### src/rtl/time_setter.sv
// Time-setting front end for a BCD mm:ss counter: debounces two push-buttons
// and walks a shadow copy of the time through per-digit edit states before loading it.
module time_setter #(
  parameter int unsigned DEBOUNCE_CYCLES = 20000
) (
  input  logic       clk,
  input  logic       reset,
  input  logic       btn_mode,
  input  logic       btn_inc,
  input  logic [3:0] cur_mX,
  input  logic [3:0] cur_mU,
  input  logic [3:0] cur_sX,
  input  logic [3:0] cur_sU,
  output logic [3:0] set_mX,
  output logic [3:0] set_mU,
  output logic [3:0] set_sX,
  output logic [3:0] set_sU,
  output logic       load,
  output logic       editing,
  output logic [3:0] edit_sel
);

  localparam int unsigned CW = 16;
  localparam logic [CW-1:0] CNT_LAST = CW'(DEBOUNCE_CYCLES - 1);

  typedef enum logic [2:0] {
    IDLE,
    EDIT_MX,
    EDIT_MU,
    EDIT_SX,
    EDIT_SU,
    COMMIT
  } state_t;

  // Bit 0 carries the mode button, bit 1 the increment button.
  logic [1:0]    raw;
  logic [1:0]    sync1;
  logic [1:0]    sync2;
  logic [1:0]    deb;
  logic [1:0]    deb_q;
  logic [1:0]    press;
  logic [CW-1:0] cnt [2];

  logic mode_press;
  logic inc_press;

  state_t     state;
  state_t     state_nx;
  logic [3:0] shadow    [4];
  logic [3:0] shadow_nx [4];

  assign raw = {btn_inc, btn_mode};

  always_ff @(posedge clk) begin
    if (!reset) begin
      sync1 <= '0;
      sync2 <= '0;
    end else begin
      sync1 <= raw;
      sync2 <= sync1;
    end
  end

  // Level flips only after DEBOUNCE_CYCLES consecutive disagreeing samples.
  always_ff @(posedge clk) begin
    if (!reset) begin
      deb   <= '0;
      deb_q <= '0;
      for (int unsigned i = 0; i < 2; i++) begin
        cnt[i] <= '0;
      end
    end else begin
      deb_q <= deb;
      for (int unsigned i = 0; i < 2; i++) begin
        if (sync2[i] == deb[i]) begin
          cnt[i] <= '0;
        end else if (cnt[i] == CNT_LAST) begin
          deb[i] <= sync2[i];
          cnt[i] <= '0;
        end else begin
          cnt[i] <= cnt[i] + 16'd1;
        end
      end
    end
  end

  assign press      = deb & ~deb_q;
  assign mode_press = press[0];
  assign inc_press  = press[1];

  function automatic logic [3:0] bump(input logic [3:0] d, input logic [3:0] lim);
    return (d >= lim) ? 4'd0 : d + 4'd1;
  endfunction

  always_ff @(posedge clk) begin
    if (!reset) begin
      state <= IDLE;
      for (int unsigned i = 0; i < 4; i++) begin
        shadow[i] <= '0;
      end
    end else begin
      state <= state_nx;
      for (int unsigned i = 0; i < 4; i++) begin
        shadow[i] <= shadow_nx[i];
      end
    end
  end

  // Mode is tested before inc in every edit state, so a coincident inc is dropped.
  always_comb begin
    state_nx = state;
    for (int unsigned i = 0; i < 4; i++) begin
      shadow_nx[i] = shadow[i];
    end
    unique case (state)
      IDLE: begin
        if (mode_press) begin
          state_nx     = EDIT_MX;
          shadow_nx[0] = cur_mX;
          shadow_nx[1] = cur_mU;
          shadow_nx[2] = cur_sX;
          shadow_nx[3] = cur_sU;
        end
      end
      EDIT_MX: begin
        if (mode_press)     state_nx = EDIT_MU;
        else if (inc_press) shadow_nx[0] = bump(shadow[0], 4'd5);
      end
      EDIT_MU: begin
        if (mode_press)     state_nx = EDIT_SX;
        else if (inc_press) shadow_nx[1] = bump(shadow[1], 4'd9);
      end
      EDIT_SX: begin
        if (mode_press)     state_nx = EDIT_SU;
        else if (inc_press) shadow_nx[2] = bump(shadow[2], 4'd5);
      end
      EDIT_SU: begin
        if (mode_press)     state_nx = COMMIT;
        else if (inc_press) shadow_nx[3] = bump(shadow[3], 4'd9);
      end
      COMMIT:  state_nx = IDLE;
      default: state_nx = IDLE;
    endcase
  end

  always_comb begin
    edit_sel = '0;
    unique case (state)
      EDIT_MX: edit_sel = 4'b1000;
      EDIT_MU: edit_sel = 4'b0100;
      EDIT_SX: edit_sel = 4'b0010;
      EDIT_SU: edit_sel = 4'b0001;
      default: edit_sel = '0;
    endcase
  end

  assign load    = (state == COMMIT);
  assign editing = (state == EDIT_MX) || (state == EDIT_MU) ||
                   (state == EDIT_SX) || (state == EDIT_SU);

  assign set_mX = shadow[0];
  assign set_mU = shadow[1];
  assign set_sX = shadow[2];
  assign set_sU = shadow[3];

endmodule

### config.mk
export PLATFORM = ihp-sg13g2
export DESIGN_NAME = time_setter
export DESIGN_NICKNAME = d
export VERILOG_FILES = /design/src/rtl/time_setter.sv
export SDC_FILE = /design/constraint.sdc
export NUM_CORES = 1
export LEC_CHECK = 0
export BUFFER_PORTS_ARGS = -buffer_cell sg13g2_buf_2
export CORE_UTILIZATION = 40
export CTS_CLUSTER_SIZE = 5
export DETAILED_ROUTE_END_ITERATION = 10
export SETUP_SLACK_MARGIN = 0.15
export SLEW_MARGIN = 20
export SYNTH_ARGS = -nofsm -noshare
export SYNTH_HDL_FRONTEND = slang
export SYNTH_SLANG_ARGS = --single-unit
### constraint.sdc
create_clock -name clk -period 2.3 [get_ports clk]
set_input_delay 0.23 -clock clk [delete_from_list [all_inputs] [get_ports clk]]
set_output_delay 0.23 -clock clk [all_outputs]
set_load 0.02 [all_outputs]
; Word-level counts from Yosys, hierarchy flattened
; Memory sizes are Yosys's and may differ from the RTL's.
; Cells that the tools add are included.
[totals]
memories = 2
in_bits = 20
ram_bits = 48
out_inout_bits = 22
reg_bits = 11
[mem_list]
columns = name, depth, width, read_ports, rd_clocked_by_memory_dff, wr, line_no
row1 = cnt, 2, 16, 2, 0, 2, 42  ; logic [CW-1:0] cnt [2];
row2 = shadow, 4, 4, 4, 0, 4, 49  ; logic [3:0] shadow [4];
[classes]
n_reduce_logical = 7
magnitude_cmp = 4
muxes = 58
n_bitwise = 14
add_sub_neg = 6
eq_ne = 14
[ops]
columns = op, count
row1 = 16-bit two-way mux, 7
row2 = 4-bit two-way mux, 16
row3 = "16-bit by 1-bit adder with 16-bit output, second input constant", 2
row4 = "16-bit by 15-bit equality test with 1-bit output, second input constant", 2
row5 = 4-bit one-hot mux with 2 select lines, 4
row6 = 1-bit two-way mux, 24
row7 = "4-bit by 1-bit adder with 4-bit output, second input constant", 4
row8 = 4-bit one-hot mux with 4 select lines, 1
row9 = 3-bit two-way mux, 5
row10 = 3-bit one-hot mux with 5 select lines, 1
row11 = "2-bit != test, second input constant", 5
row12 = 1-bit OR, 10
row13 = "4-bit by 3-bit greater-or-equal comparator with 1-bit output, second input constant", 2
row14 = "4-bit greater-or-equal comparator, second input constant", 2
row15 = "3-bit by 2-bit equality test with 1-bit output, second input constant", 2
row16 = "3-bit equality test, second input constant", 2
row17 = 5-bit AND reduction, 1
row18 = 2-bit AND reduction, 2
row19 = "3-bit by 1-bit equality test with 1-bit output, second input constant", 1
row20 = 3-bit zero test, 1
row21 = 1-bit logical OR, 3
row22 = 2-bit AND, 1
row23 = 1-bit equality test, 2
row24 = 1-bit NOT, 2
row25 = 2-bit NOT, 1

; Logic depth before layout (Yosys ltp)
[depth]
word_depth = 7
mapped_depth = 7
depth_no_buf = 6

; Least setup slack after synthesis
; OpenSTA, ideal clock, no wires.
[synth_timing]
path_kind = register -> register
from = memory cnt[1][0]
to = memory cnt[1][11]
setup_ps = 120
t_arrival_ps = 1068
period_less_slack_ps = 1188
n_path_buf = 2
t_required_ps = 2180
path_slack_ps = 1112
stages_incl_launch_ff = 8
path_cell_list = dfrbpq_1 nand4_1 nor4_2 and4_1 or2_1 buf_8 buf_16 nor2_2
[synth_rtl]
columns = item, line_no
row1 = start: declaration, 42

==> results.json <==
{
  "drv_fanout": 1,
  "drc": 0,
  "die-area_um2": 23200,
  "period_needed_ns": 1.52,
  "routedWlPerCell_um": 19.2,
  "seq_area_frac_synth_pct": 52.4,
  "grt_use_total_pct": 5.34,
  "numCtsBuffers": 17,
  "slowest_delay_ns": 0.25,
  "grt_pass1_wl_mm": 14.5,
  "power_density_nw_per_um2": 339,
  "status": "finished, violations left",
  "grt_setup_unrepaired": "false",
  "cts_setup_buffers": 0,
  "cp-end-kind": "flip-flop",
  "hpwl_mm": 6.54,
  "grt_overflow_total": 0,
  "p_leak_nw": 439,
  "drv_slew": 0,
  "required_ns": 2.50,
  "final_util_pct": 50.1,
  "postSynthCellCount": 326,
  "clk_pin_slew_worst_paths_ns": 0.03,
  "avgSynthCellArea_um2": 16.9,
  "worstPathArrival_ns": 1.73,
  "io_buffers": 41,
  "area_growth_syn_to_layout_pct": 20.7,
  "grt_max_degree": 17,
  "diodes": 0,
  "num-nets-final": 462,
  "violations": "max-fanout violations",
  "drive_above_1_share_pct": 14.2,
  "cts_tree": "done",
  "crit_fanout": 8,
  "critPathLaunchType": "flip-flop",
  "initial_core_util_pct": 41.5,
  "max-vdd-ir-drop_mv": 6.40,
  "hold_buffers": 0,
  "regArea_um2": 2890,
  "grt_pass1_vias": 2477,
  "worstHoldPathType": "in -> reg",
  "ioPinCount": 42,
  "cts-root-buf": "buf_4",
  "ctsResizeCount": 0,
  "setup_viol": 0,
  "synthDistinctLibCells": 29,
  "ys_seq_elements": 59,
  "design.core.area_um2": 13300,
  "fill_cells": 796,
  "cap_violations": 0,
  "clock_sink_count": 59,
  "rows": 30,
  "criticalPathCategory": "reg -> reg",
  "vias_per_cell": 5.45,
  "cpMaxStageDelayCell": "nand4_1",
  "antenna_found_initial": 0,
  "synthesis.area_um2": 5510,
  "yosys_warnings": 1,
  "multi_input_area_um2": 2410,
  "dr.first_iter.drc_count": 60,
  "slew_headroom_pct": 85.5,
  "finalSetupTns_ns": 0,
  "fin_crit_sh_pct": 66.3,
  "fin_skew_ns": 0.00285,
  "place.gp.congestion": 0.503,
  "tightest_slew_ns": 0.364,
  "htree_num_levels": 4,
  "cts_buffer_depth": 2,
  "vias": 2427,
  "ant_nets": 0,
  "hold_viol": 0,
  "layout.cells.non_filler": 445,
  "path_cells": "nand4_1 > nor4_2 > and4_1 > or2_1 > buf_1 > nor2_1",
  "die_h_um": 152,
  "finalWirelength_mm": 8.54,
  "die_w_um": 152,
  "dr.pass1.iters": 4,
  "max_freq_mhz": 656,
  "clk_latency_ns": 0.33,
  "taps": 0,
  "placed_cells": 423
}
per-stage QoR:
step / worst slack, ns / area (µm²) / power, mW / hold WS [ns]
CTS: 0.760 / 6650 / 2.28 / 0.0412
finish: 0.775 / 6650 / 2.26 / 0.0543
floorplan: 1.11 / 5930 / 1.43 / 0.249
global placement: 0.847 / 6230 / 1.45 / 0.251
global route: 0.603 / 6650 / 2.33 / 0.0275
detailed placement: 0.779 / 6230 / 1.45 / 0.253
registers in the layout, indices dropped and copies added, names as in the netlist:
signal,flops
sync1,2
sync2,2
deb_q,2
cnt,32
shadow,16
state,3
deb,2
cell type report:
cell class / instances / area share, %
Clock buffer: 17 / 5.89
Clock inverter: 5 / 0.409
Inverter: 14 / 1.15
Multi-Input combinational cell: 243 / 36.3
Sequential cell: 59 / 43.5
Tie cell: 59 / 6.44
Timing Repair Buffer: 48 / 6.36
power by group:
part | switching (mW) | internal (mW)
sequential | 0.00155 | 1.39
combinational | 0.0246 | 0.0156
clock | 0.292 | 0.529
total | 0.319 | 1.94
worst max-delay path, delay by kind of cell, from the launching register on:
family,cells,cell delay (ns)
and+or+nand+nor,5,0.96
DFF,1,0.23
buffers and inverters,1,0.22
final timing paths:
path / start / to / slack (ns) / depth (start not counted)
worst min register to register: sync1[1]$_SDFF_PN0_ / sync2[1]$_SDFF_PN0_ / 0.26 / 1
worst max-delay path: cnt[1][0]$_SDFF_PN0_ / cnt[1][13]$_SDFF_PN0_ / 0.78 / 6
worst min-delay path: btn_mode / sync1[0]$_SDFF_PN0_ / 0.05 / 2
worst max register to register: cnt[1][0]$_SDFF_PN0_ / cnt[1][13]$_SDFF_PN0_ / 0.78 / 6
kinds of logic (layout without fill, tap and decap cells):
group	after synthesis	count (layout)	share of synthesized area, %
buffers and inverters	23	84	3.62
muxes	3	3	0.988
DFF	59	59	52.4
and+or+nand+nor	155	155	24.8
other	1	59	0.132
xor gates and xnor gates	38	38	10.0
AOI/OAI and AO/OA	47	47	8.03
metal layers:
layer,vias to the layer above,wire length (µm),GRT usage [%]
Metal2,1056,4710,13.5
Metal4,7,86,0
Metal1,1326,-,-
Metal5,-,25,0
Metal3,38,3710,8.44
Yosys cell counts:
library cell / n / area share (%)
a21oi_1: 17 / 2.8
a22oi_1: 9 / 1.8
and2_1: 11 / 1.8
and3_1: 1 / 0.23
and4_1: 3 / 0.79
buf_1: 5 / 0.66
buf_16: 1 / 0.82
buf_2: 2 / 0.33
buf_8: 1 / 0.43
dfrbpq_1: 59 / 52
inv_1: 14 / 1.4
mux2_1: 3 / 0.99
nand2_1: 26 / 3.4
nand2b_1: 8 / 1.3
nand3_1: 13 / 2.1
nand3b_1: 4 / 0.92
nand4_1: 13 / 2.6
nor2_1: 47 / 6.2
nor2_2: 4 / 0.79
nor2b_1: 7 / 1.2
nor3_1: 7 / 1.2
nor4_1: 6 / 1.2
nor4_2: 1 / 0.40
o21ai_1: 21 / 3.5
or2_1: 3 / 0.49
or3_1: 1 / 0.23
tiehi: 1 / 0.13
xnor2_1: 15 / 4.0
xor2_1: 23 / 6.1
cell usage in the layout, fill, tap and decap left out, types with 8 or more instances in the layout:
cell / netlist / routed
dfrbpq_1: 59 / 59
tiehi: 1 / 59
nor2_1: 47 / 47
buf_2: 2 / 41
nand2_1: 26 / 26
xor2_1: 23 / 23
o21ai_1: 21 / 21
inv_1: 14 / 19
a21oi_1: 17 / 17
buf_8: 1 / 16
xnor2_1: 15 / 15
nand4_1: 13 / 13
nand3_1: 13 / 13
and2_1: 11 / 11
a22oi_1: 9 / 9
nand2b_1: 8 / 8
Power figures use the tool's default switching activity.
